<file path="config.mk">
export PLATFORM = asap7
export DESIGN_NAME = te_radio_seq
export DESIGN_NICKNAME = d
export VERILOG_FILES = /design/src/rtl/te_radio_seq.sv
export SDC_FILE = /design/constraint.sdc
export NUM_CORES = 1
export LEC_CHECK = 0
export BUFFER_PORTS_ARGS = -buffer_cell BUFx4_ASAP7_75t_R
export CAP_MARGIN = 20
export CORE_MARGIN = 1
export CORE_UTILIZATION = 56
export CORNER = BC
export DETAILED_ROUTE_END_ITERATION = 8
export PLACE_DENSITY = 0.76
export SLEW_MARGIN = 20
export SYNTH_ARGS = -nofsm -noshare
export SYNTH_HDL_FRONTEND = slang
export SYNTH_SLANG_ARGS = --single-unit
</file>
<file path="constraint.sdc">
# times in ps, capacitances in fF
create_clock -name ck -period 270 [get_ports ck]
set_input_delay 27 -clock ck [delete_from_list [all_inputs] [get_ports ck]]
set_output_delay 27 -clock ck [all_outputs]
set_load 10 [all_outputs]
</file>
<file path="src/rtl/te_radio_seq.sv">
// Radio power-up sequencer: IDLE -> WAIT_PLL -> RAMP -> RX, with PLL-lock timeout and abort paths.
// Outputs registered from next-state (1 edge); no backpressure. TE_RADIO_SEQ_SYNC_EN adds 2-flop input syncs.
// Source-domain inputs are masked by isolateIn, so an isolated source can never advance or reset the sequence.
module te_radio_seq #(
    parameter int RAMP_CYCLES    = 16,
    parameter int TIMEOUT_CYCLES = 200
) (
    input  logic       ck,
    input  logic       arst,
    input  logic       isolateIn,
    input  logic       pllSettled,
    input  logic       tArstFs,
    input  logic       radioReq,
    input  logic       radioStop,
    output logic       radioEnable,
    output logic       radioRxEn,
    output logic       radioAck,
    output logic       pllTimeout,
    output logic [2:0] state
);

    typedef enum logic [2:0] {
        IDLE     = 3'd0,
        WAIT_PLL = 3'd1,
        RAMP     = 3'd2,
        RX       = 3'd3,
        TIMEOUT  = 3'd4
    } state_t;

    logic pll_raw;
    logic trst_raw;

`ifdef TE_RADIO_SEQ_SYNC_EN
    logic [1:0] pll_sync_q, pll_sync_d;
    logic [1:0] trst_sync_q, trst_sync_d;

    always_comb begin
        pll_sync_d  = {pll_sync_q[0], pllSettled};
        trst_sync_d = {trst_sync_q[0], tArstFs};
    end

    always_ff @(posedge ck or posedge arst) begin
        if (arst) begin
            pll_sync_q  <= 2'b00;
            trst_sync_q <= 2'b00;
        end else begin
            pll_sync_q  <= pll_sync_d;
            trst_sync_q <= trst_sync_d;
        end
    end

    assign pll_raw  = pll_sync_q[1];
    assign trst_raw = trst_sync_q[1];
`else
    assign pll_raw  = pllSettled;
    assign trst_raw = tArstFs;
`endif

    logic pll_s;
    logic t_rst;
    assign pll_s = pll_raw & ~isolateIn;
    assign t_rst = trst_raw & ~isolateIn;

    state_t     state_q, state_d;
    logic [7:0] cnt_q, cnt_d;
    logic       radio_enable_q, radio_enable_d;
    logic       radio_rx_en_q, radio_rx_en_d;
    logic       radio_ack_q, radio_ack_d;
    logic       pll_timeout_q, pll_timeout_d;

    always_comb begin
        state_d = state_q;
        cnt_d   = cnt_q;
        if (t_rst) begin
            state_d = IDLE;
        end else if (radioStop && state_q != IDLE) begin
            state_d = IDLE;
        end else if (isolateIn && (state_q == RAMP || state_q == RX)) begin
            state_d = IDLE;
        end else begin
            case (state_q)
                IDLE: begin
                    if (radioReq && !isolateIn) state_d = WAIT_PLL;
                end
                WAIT_PLL: begin
                    // Lock seen on the final waiting cycle still wins over the timeout.
                    if (pll_s)                                      state_d = RAMP;
                    else if (cnt_q == 8'(TIMEOUT_CYCLES - 1))       state_d = TIMEOUT;
                    else                                            cnt_d   = cnt_q + 8'd1;
                end
                RAMP: begin
                    if (cnt_q == 8'(RAMP_CYCLES - 1)) state_d = RX;
                    else                              cnt_d   = cnt_q + 8'd1;
                end
                RX: begin
                    state_d = RX;
                end
                TIMEOUT: begin
                    if (!radioReq) state_d = IDLE;
                end
                default: begin
                    state_d = IDLE;
                end
            endcase
        end
        if (state_d != state_q) cnt_d = 8'd0;

        radio_enable_d = (state_d == WAIT_PLL) || (state_d == RAMP) || (state_d == RX);
        radio_rx_en_d  = (state_d == RX);
        radio_ack_d    = (state_d == RX);
        pll_timeout_d  = (state_d == TIMEOUT) && (state_q != TIMEOUT);
    end

    always_ff @(posedge ck or posedge arst) begin
        if (arst) begin
            state_q        <= IDLE;
            cnt_q          <= 8'd0;
            radio_enable_q <= 1'b0;
            radio_rx_en_q  <= 1'b0;
            radio_ack_q    <= 1'b0;
            pll_timeout_q  <= 1'b0;
        end else begin
            state_q        <= state_d;
            cnt_q          <= cnt_d;
            radio_enable_q <= radio_enable_d;
            radio_rx_en_q  <= radio_rx_en_d;
            radio_ack_q    <= radio_ack_d;
            pll_timeout_q  <= pll_timeout_d;
        end
    end

    assign radioEnable = radio_enable_q;
    assign radioRxEn   = radio_rx_en_q;
    assign radioAck    = radio_ack_q;
    assign pllTimeout  = pll_timeout_q;
    assign state       = state_q;

endmodule

</file>
==> key figures, run 1 <==
Synthesis
  – Post-synth top area share: 0.401
  – Sequential share of the synthesized area: 0.401
  – Mapped Cells: 95
  – Top cells by area, synth: DFFASRHQNx1 (40%), OR3x1 (5.3%), AND4x2 (4.4%)
  – Ys Warns: 1
  – Syn_area_per_cell: 0.139 um2
  – Yosys top cell by area: DFFASRHQNx1
  – Distinct cells, synth: 29
  – Main synth FF type: DFFASRHQNx1
  – Synth Cell Area: 13.2 um2
  – Synth async-reset ratio: 1.00
  – #FFs+latches synth: 14

STA
  – Setup Viol. Count Final: 0
  – Min cycle time layout: 248 ps
  – Setup_tns: 0 ps
  – Max-slew headroom: 0.735
  – RSZ-0062 raised after global routing: false
  – Setup Skew: 1.81 ps
  – Final Hold Viols: 0
  – Fmax: 4.04 GHz
  – Max Slew Vio Count: 0
  – Final period util: 0.918
  – Actual slew at the worst max-slew pin: 84.6 ps

Finish
  – Reg area: 5.31 um2
  – N_diodes: 0
  – Non-Filler Instances: 155
  – Fillers: 130
  – Multi-input logic area: ~6.8 um2
  – Nets: 130
  – Share of layout cells above drive strength 1: 0.331
  – Most frequent cells in the layout: DFFASRHQNx1 (14), TIEHIx1 (14), BUFx4 (13)
  – Area growth syn-to-layout: 21.3%

Die
  – I/O pin count: 14
  – Initial Util: 0.600
  – Site row count: 17
  – CORE AREA: 22.1 um2
  – Chip Height: 6.86 um
  – Die area: 47.1 um2
  – Die extent in x: roughly 6.9 um

Global routing
  – First-pass GRT wire length: between 300 and 400 um
  – Tot GR Track Use: 0.0602
  – GR Overflow Total: 0
  – Largest net degree at the start of global routing: 15
  – Vias in the first global route: 881

Pwr
  – Clock share of power: 0.138
  – VDD IR-drop max: a little over 0.007 V
  – Switch share: 0.470
  – Total chip power: 279 uW
  – Power share of the combinational group: 0.598
  – Sw Pwr: ~130 uW
  – Pleak: around 0.0078 uW
  – Pwr Density: 17400 nW/um2
  – Internal: between 100 and 150 uW
  – Sequential group share of total power: 0.264

Placement
  – DP Wirelength: 172 um
  – # placed instances: 152
  – IO Port Bufs: 13
  – Final GP Congestion: 0.514

Worst hold path
  – Hold Path Class: in2async

Detailed routing
  – Via density: 6.01
  – WL M2: 89 um
  – DRC violation count after routing: 0
  – DRT Wirelength: 222 um
  – WL M3: 105 um
  – Vias: 932
  – DR WL/cell: around 1.4 um
  – DR iter-0 viols: 53
  – Routed wl M4: between 20 and 25 um
  – Initial DRT Pass Iterations: 3
  – Antenna viol nets, final: 0

Critical path
  – Crit. Startpoint: state[2]
  – Reg2reg start: state[2]
  – Slowest stage cell, crit path: DFFASRHQNx1
  – WS Path Type: reg2reg
  – WP data arrival: roughly 270 ps
  – CP Capture Type: flip-flop
  – Startpoint types: flip-flop
  – Kind of cell adding the most delay to the critical path: compound AO/OA/AOI/OAI gates
  – Worst EP required: roughly 290 ps
  – Worst-path cell chain: AO21x1, AO222x2, AOI211x1, OR2x2, AND4x2, AND4x2
  – CP max FO: 9
  – Crit path largest cell delay: between 60 and 70 ps
  – Most frequent cell on the critical path: AND4x2
  – Bufs and invs on worst path: 0
  – Reg2reg setup slack: approximately 22 ps

Clock network
  – Clock buffer count from CTS: 3
  – Hold buffers post-CTS: 0
  – CTS resizes: 0
  – CTS Sinks: 14
  – Setup bufs post-CTS: 0
  – Clock Latency Late Sink: 30 ps
  – H-tree Lvls: 1
  – CTS tree: done
  – Max clock buf depth: 2
  – Worst-path clk slew: 17 ps
  – Root buffer cell: BUFx2

Run status
  – Outcome: finished clean

Run
  – MaxCap Viol Count: 0
-- power by group through the flow --
| stage | Sequential (uW) | Combinational [uW] | Clock (uW) |
|---|---|---|---|
| floorplan | 73.0 | 143 | 0 |
| global placement | 75.1 | 166 | 0 |
| detailed placement | 75.2 | 167 | 0 |
| CTS | 73.7 | 167 | 39.0 |
| global route | 74.2 | 174 | 41.0 |
| finish | 73.7 | 167 | 38.7 |
-- registers in the layout, summed over array words and instances, names as in the netlist --
register / count
cnt_q: 8
state: 3
pllTimeout: 1
radioAck: 1
radioEnable: 1
-- cells by family (layout without fill, tap and decap cells) --
family,after synthesis,count (layout),share of synthesized area
compound gates,19,19,0.183
xor+xnor,4,4,0.0485
buf+inv,18,31,0.0793
flops,14,14,0.401
other cells,1,14,0.00330
simple gates,39,39,0.285
-- stage by stage --
step,util,setup slack (ps),instance area (um2),hold WS [ps]
6_report,0.728,22.2,16.1,18.3
5_1_grt,0.728,17.5,16.1,20.4
4_1_cts,0.728,24.7,16.1,19.0
3_5_place_dp,0.718,28.2,15.8,53.0
3_3_place_gp,0.718,30.9,15.8,52.8
2_1_floorplan,-,31.6,13.8,31.0
-- cells in the mapped netlist, types with 3 or more instances --
cell type and count:
AND2x2 3, AND3x1 6, AND4x2 5, AO21x1 4, DFFASRHQNx1 14, INVx1 12
NAND2x1 4, NOR2x1 4, OAI21x1 3, OR2x2 3, OR3x1 8, OR4x1 3
XOR2x2 3
-- routing by layer --
metal  vias to the layer above  track usage  part of all wire
M2                         501        0.148              0.40
M7                           -            0                 0
M1                         370            -                 -
M5                           0       0.0193             0.023
M3                          52        0.107              0.47
M4                           9       0.0214             0.099
M6                           0            0                 0
-- worst paths after layout --
| check | to | depth (start not counted) |
|---|---|---|
| min | cnt_q[0] | 2 |
| max in group asynchronous | state[2] | 2 |
| max | cnt_q[7] | 6 |
| min in group ck | pllTimeout | 3 |
| max reg2reg | cnt_q[7] | 6 |
| min reg2reg | cnt_q[3] | 2 |
-- layout make-up --
class / instances / share of cell area
clock buffers: 3 / 0.0136
inverters: 13 / 0.0363
multi-input cells: 62 / 0.426
flip-flops and latches: 14 / 0.331
well taps: 34 / 0.0618
tie cells: 14 / 0.0381
repair buffers: 15 / 0.0936
-- worst register-to-register path, stage delays in order, from the launching register on --
cell and delay (ps):
DFFASRHQNx1 66, AO21x1 26, AO222x2 36, AOI211x1 24
OR2x2 21, AND4x2 35, AND4x2 29
Power figures use the tool's default switching activity.
==> run 2: changes to the inputs <==
Settings changed: CORE_UTILIZATION 56 to 59, CTS_BUF_LIST from default to BUFx4_ASAP7_75t_R BUFx8_ASAP7_75t_R, PLACE_DENSITY 0.76 to 0.8.
==> key figures, run 2 (synthesized netlist as in run 1, its figures left out) <==
Die
  – I/O pin count: 14 (unchanged)
  – Site row count: 17 (unchanged)
  – Die area: 45.4 um2 (-3.6%)
  – Chip Height: 6.74 um (-1.8%)
  – Die extent in x: 6.74 um (-1.8%)
  – Initial Util: 0.614 (+0.0138)
  – CORE AREA: 21.6 um2 (-2.2%)

STA
  – RSZ-0062 raised after global routing: false
  – Fmax: 4.02 GHz (-0.36%)
  – Actual slew at the worst max-slew pin: 81.6 ps (-3.03 ps)
  – Final Hold Viols: 0 (unchanged)
  – Max Slew Vio Count: 0 (unchanged)
  – Final period util: 0.921 (+0.00331)
  – Max-slew headroom: 0.745 (+0.00947)
  – Setup_tns: 0 ps (unchanged)
  – Hold slack: 13.2 ps (-5.10 ps)
  – Setup Skew: 1.21 ps (-0.595 ps)
  – Min cycle time layout: 249 ps (+0.893 ps)
  – Setup Viol. Count Final: 0 (unchanged)

Finish
  – Reg area: 5.31 um2 (unchanged)
  – Most common cell after layout, fill and taps aside: BUFx4
  – Multi-input logic area: 6.84 um2 (unchanged)
  – Most frequent cells in the layout: BUFx4 (16), DFFASRHQNx1 (14), TIEHIx1 (14)
  – N_diodes: 0 (unchanged)
  – Nets: 130 (unchanged)
  – Final core area utilization: 0.748 (+0.0208)
  – Share of layout cells above drive strength 1: 0.331 (unchanged)
  – Fillers: 119 (-8.5%)
  – Largest register by flop count: cnt_q
  – Area growth syn-to-layout: 21.9%
  – Max reg flops: 8 (unchanged)

Critical path
  – Startpoint types: flip-flop
  – WP data arrival: 272 ps (+6 ps)
  – Slowest stage cell, crit path: DFFASRHQNx1
  – Crit. Startpoint: state[2]
  – CP max FO: 9 (unchanged)
  – WS Path Type: reg2reg
  – Worst EP required: 293 ps (+5 ps)
  – Crit path largest cell delay: 65 ps (about the same)
  – Worst-path cell chain: AO21x1, AO222x2, AOI211x1, OR2x2, AND4x2, AND4x2
  – Most frequent cell on the critical path: AND4x2
  – Reg2reg setup slack: 21 ps (about the same)
  – CP Capture Type: flip-flop
  – Kind of cell adding the most delay to the critical path: compound AO/OA/AOI/OAI gates
  – Reg2reg start: state[2]
  – Bufs and invs on worst path: 0 (unchanged)

Run
  – MaxCap Viol Count: 0 (unchanged)

Detailed routing
  – DR WL/cell: 1.48 um (+3.2%)
  – Via density: 6.07 (+0.97%)
  – Vias: 941 (+0.97%)
  – Antenna viol nets, final: 0 (unchanged)
  – DRC violation count after routing: 0 (unchanged)
  – Routed wl M4: 24 um (+9.1%)
  – DR iter-0 viols: 10 (-81%)
  – WL M2: 81 um (-9.0%)
  – Initial DRT Pass Iterations: 2 (-1)
  – WL M3: 115 um (+9.5%)
  – DRT Wirelength: 229 um (+3.2%)

Clock network
  – Hold buffers post-CTS: 0 (unchanged)
  – CTS resizes: 0 (unchanged)
  – Setup bufs post-CTS: 0 (unchanged)
  – Root buffer cell: BUFx4
  – CTS Sinks: 14 (unchanged)
  – CTS tree: done
  – H-tree Lvls: 1 (unchanged)
  – Worst-path clk slew: 13 ps (-5 ps)
  – Max clock buf depth: 2 (unchanged)
  – Clock buffer count from CTS: 3 (unchanged)
  – Clock Latency Late Sink: 36 ps (+6 ps)

Global routing
  – Vias in the first global route: 897 (+1.8%)
  – Largest net degree at the start of global routing: 15 (unchanged)
  – First-pass GRT wire length: 378 um (+0.27%)
  – Tot GR Track Use: 0.0690 (+0.00885)
  – GR Overflow Total: 0 (unchanged)

Pwr
  – Switch share: 0.455 (-0.0152)
  – Power share of the combinational group: 0.571 (-0.027)
  – Sw Pwr: 133 uW (+1.5%)
  – Total chip power: 293 uW (+4.9%)
  – Pwr Density: 18200 nW/um2 (+4.4%)
  – Clock share of power: 0.172 (+0.034)
  – Internal: 160 uW (+8.0%)
  – VDD IR-drop max: 0.00667 V (-7.6%)
  – Sequential group share of total power: 0.258 (-0.006)
  – Pleak: 0.00785 uW (+1.3%)

Placement
  – Final GP Congestion: 0.487 (-5.4%)
  – DP Wirelength: 177 um (+2.9%)
  – IO Port Bufs: 13 (unchanged)

Worst hold path
  – Hold Path Class: in2async

Run status
  – Outcome: finished clean
run 2: path summary, 6_finish.rpt:
| path | to | cells past startpoint |
|---|---|---|
| worst min register to register | cnt_q[3] | 2 |
| worst min-delay path | cnt_q[2] | 2 |
| worst max-delay path | cnt_q[3] | 6 |
| worst max register to register | cnt_q[3] | 6 |
| max in group asynchronous | pllTimeout | 2 |
| min in group ck | pllTimeout | 3 |
run 2: power groups by stage:
stage / combinational, uW / sequential, uW / clock, uW
floorplan: 143 / 73.0 / 0
global placement: 165 / 76.5 / 0
detailed placement: 167 / 76.5 / 0
CTS: 167 / 75.2 / 51.5
global route: 173 / 75.7 / 53.0
finish: 167 / 75.5 / 50.4
run 2: metal layers:
| layer | vias to the layer above | global-route usage | part of all wire |
|---|---|---|---|
| M1 | 370 | - | - |
| M2 | 510 | 0.143 | 0.35 |
| M3 | 49 | 0.139 | 0.50 |
| M4 | 12 | 0.0262 | 0.10 |
| M5 | 0 | 0.0299 | 0.035 |
| M6 | 0 | 0 | 0 |
| M7 | - | 0 | 0 |
run 2: metrics by stage:
stage,area [um2],setup WS [ps],instances
after floorplan,13.8,31.6,108
after global placement,15.8,30.0,152
after detailed placement,15.8,25.4,152
after CTS,16.1,23.5,155
after global routing,16.1,16.9,155
final,16.1,21.3,155
run 2: area by class of cell:
type	count	share of cell area
clock buffers	3	0.0190
inverters	13	0.0361
multi-input cells	62	0.424
flip-flops and latches	14	0.329
well taps	34	0.0614
tie cells	14	0.0379
repair buffers	15	0.0930
==> run 3: changes to the inputs <==
Settings changed: RECOVER_POWER from default to 50.
==> key figures, run 3 (synthesized netlist as in run 1, its figures left out) <==
Clock network
  – Worst-path clk slew: 13 ps (about the same)
  – Setup bufs post-CTS: 0 (unchanged)
  – Hold buffers post-CTS: 0 (unchanged)
  – Clock buffer count from CTS: 3 (unchanged)
  – H-tree Lvls: 1 (unchanged)
  – Clock Latency Late Sink: 36 ps (about the same)
  – Root buffer cell: BUFx4
  – CTS resizes: 0 (unchanged)
  – CTS tree: done
  – Max clock buf depth: 2 (unchanged)
  – CTS Sinks: 14 (unchanged)

Detailed routing
  – DR WL/cell: 1.48 um (unchanged)
  – Via density: 6.07 (unchanged)
  – DRC violation count after routing: 0 (unchanged)
  – Antenna viol nets, final: 0 (unchanged)
  – Routed wl M4: 24 um (unchanged)
  – WL M2: 81 um (unchanged)
  – WL M3: 115 um (unchanged)
  – DRT Wirelength: 229 um (unchanged)
  – Vias: 941 (unchanged)
  – Initial DRT Pass Iterations: 2 (unchanged)
  – DR iter-0 viols: 10 (unchanged)

Pwr
  – Clock share of power: 0.173 (about the same)
  – Sequential group share of total power: 0.260 (+0.002)
  – Total chip power: 291 uW (-0.74%)
  – Power share of the combinational group: 0.567 (-0.004)
  – Sw Pwr: 133 uW (about the same)
  – Pwr Density: 18100 nW/um2 (-0.20%)
  – Internal: 158 uW (-1.4%)
  – Switch share: 0.458 (+0.00346)
  – VDD IR-drop max: 0.00645 V (-3.3%)
  – Pleak: 0.00775 uW (-1.3%)

Critical path
  – WP data arrival: 272 ps (about the same)
  – Worst R2R Path Depth: 6 (unchanged)
  – WS Path Type: reg2reg
  – Worst EP required: 293 ps (about the same)
  – Reg2reg setup slack: 21 ps (about the same)
  – Crit path to: cnt_q[3]
  – CP Capture Type: flip-flop
  – CP max FO: 9 (unchanged)
  – Crit. Startpoint: state[2]
  – Worst reg2reg path endpoint: cnt_q[3]
  – Startpoint types: flip-flop
  – Reg2reg start: state[2]

Finish
  – Most frequent cells in the layout: DFFASRHQNx1 (14), TIEHIx1 (14), BUFx4 (13)
  – Share of layout cells above drive strength 1: 0.331 (unchanged)
  – Max reg flops: 8 (unchanged)
  – Nets: 130 (unchanged)
  – Area growth syn-to-layout: 21.3%
  – Fillers: 121 (+1.7%)
  – Final core area utilization: 0.744 (-0.00406)
  – Largest register by flop count: cnt_q
  – Finished Cell Area: 16.1 um2 (-0.54%)
  – N_diodes: 0 (unchanged)

Die
  – Chip Height: 6.74 um (unchanged)
  – Site row count: 17 (unchanged)
  – Initial Util: 0.614 (unchanged)
  – CORE AREA: 21.6 um2 (unchanged)
  – I/O pin count: 14 (unchanged)
  – Die extent in x: 6.74 um (unchanged)
  – Die area: 45.4 um2 (unchanged)

Worst hold path
  – Hold Path Class: in2async

Global routing
  – Tot GR Track Use: 0.0690 (unchanged)
  – Vias in the first global route: 897 (unchanged)
  – GR Overflow Total: 0 (unchanged)
  – First-pass GRT wire length: 378 um (unchanged)
  – Largest net degree at the start of global routing: 15 (unchanged)

STA
  – Setup_tns: 0 ps (unchanged)
  – Max Slew Vio Count: 0 (unchanged)
  – RSZ-0062 raised after global routing: false
  – Actual slew at the worst max-slew pin: 81.6 ps (+0.0301 ps)
  – Slack of the critical path: 21.3 ps (unchanged)
  – Final period util: 0.921 (unchanged)
  – Final Hold Viols: 0 (unchanged)
  – Setup Skew: 1.21 ps (unchanged)
  – Fmax: 4.02 GHz (unchanged)
  – Min cycle time layout: 249 ps (unchanged)
  – Setup Viol. Count Final: 0 (unchanged)
  – Max-slew headroom: 0.745 (about the same)

Placement
  – Place WS: 25.4 ps (unchanged)
  – Final GP Congestion: 0.487 (unchanged)
  – Area post-placement: 15.8 um2 (unchanged)
  – DP Wirelength: 177 um (unchanged)
  – IO Port Bufs: 13 (unchanged)

Run
  – MaxCap Viol Count: 0 (unchanged)

Run status
  – Outcome: finished clean
-- run 3: changes by cell type in the layout (fill, tap and decap cells not counted) --
cell,delta
BUFx2,+3
BUFx4,-3
-- run 3: critical path: stages, from the launching register on --
cell and delay, ps:
DFFASRHQNx1 65, AO21x1 25, AO222x2 36, AOI211x1 24, OR2x2 20, AND4x2 35, AND4x2 28
-- run 3: cell type report --
type                    count  area [um2]  share of cell area
clock buffers               3       0.306              0.0191
inverters                  13       0.583              0.0363
multi-input cells          62        6.84               0.426
flip-flops and latches     14        5.31               0.331
well taps                  34       0.991              0.0618
tie cells                  14       0.612              0.0381
repair buffers             15        1.41              0.0881
-- run 3: stage by stage --
stage / hold slack (ps) / std cells
global route: 15.7 / 155
detailed placement: 52.5 / 152
finish: 13.2 / 155
CTS: 13.4 / 155
floorplan: 31.0 / 108
global placement: 52.5 / 152
-- run 3: worst min-delay path by stage --
stage                     startpoint       end  slack, ps  cells after the start
after CTS                       arst  cnt_q[2]         13                      2
after global placement          arst  cnt_q[2]         53                      2
after floorplan                 arst  cnt_q[0]         31                      1
after detailed placement    cnt_q[3]  cnt_q[3]         52                      2
final                           arst  cnt_q[2]         13                      2
after global routing            arst  cnt_q[2]         16                      2
-- run 3: metal layers --
| layer | vias up | GRT usage | part of all wire |
|---|---|---|---|
| M1 | 370 | - | - |
| M6 | 0 | 0 | 0 |
| M4 | 12 | 0.0262 | 0.10 |
| M2 | 510 | 0.143 | 0.35 |
| M3 | 49 | 0.139 | 0.50 |
| M5 | 0 | 0.0299 | 0.035 |
| M7 | - | 0 | 0 |
-- run 3: power by group through the flow --
stage | logic, uW | registers [uW] | clock network [uW]
after floorplan | 143 | 73.0 | 0
after global placement | 165 | 76.5 | 0
after detailed placement | 167 | 76.5 | 0
after CTS | 167 | 75.2 | 51.5
after global routing | 171 | 75.7 | 53.0
final | 165 | 75.5 | 50.4
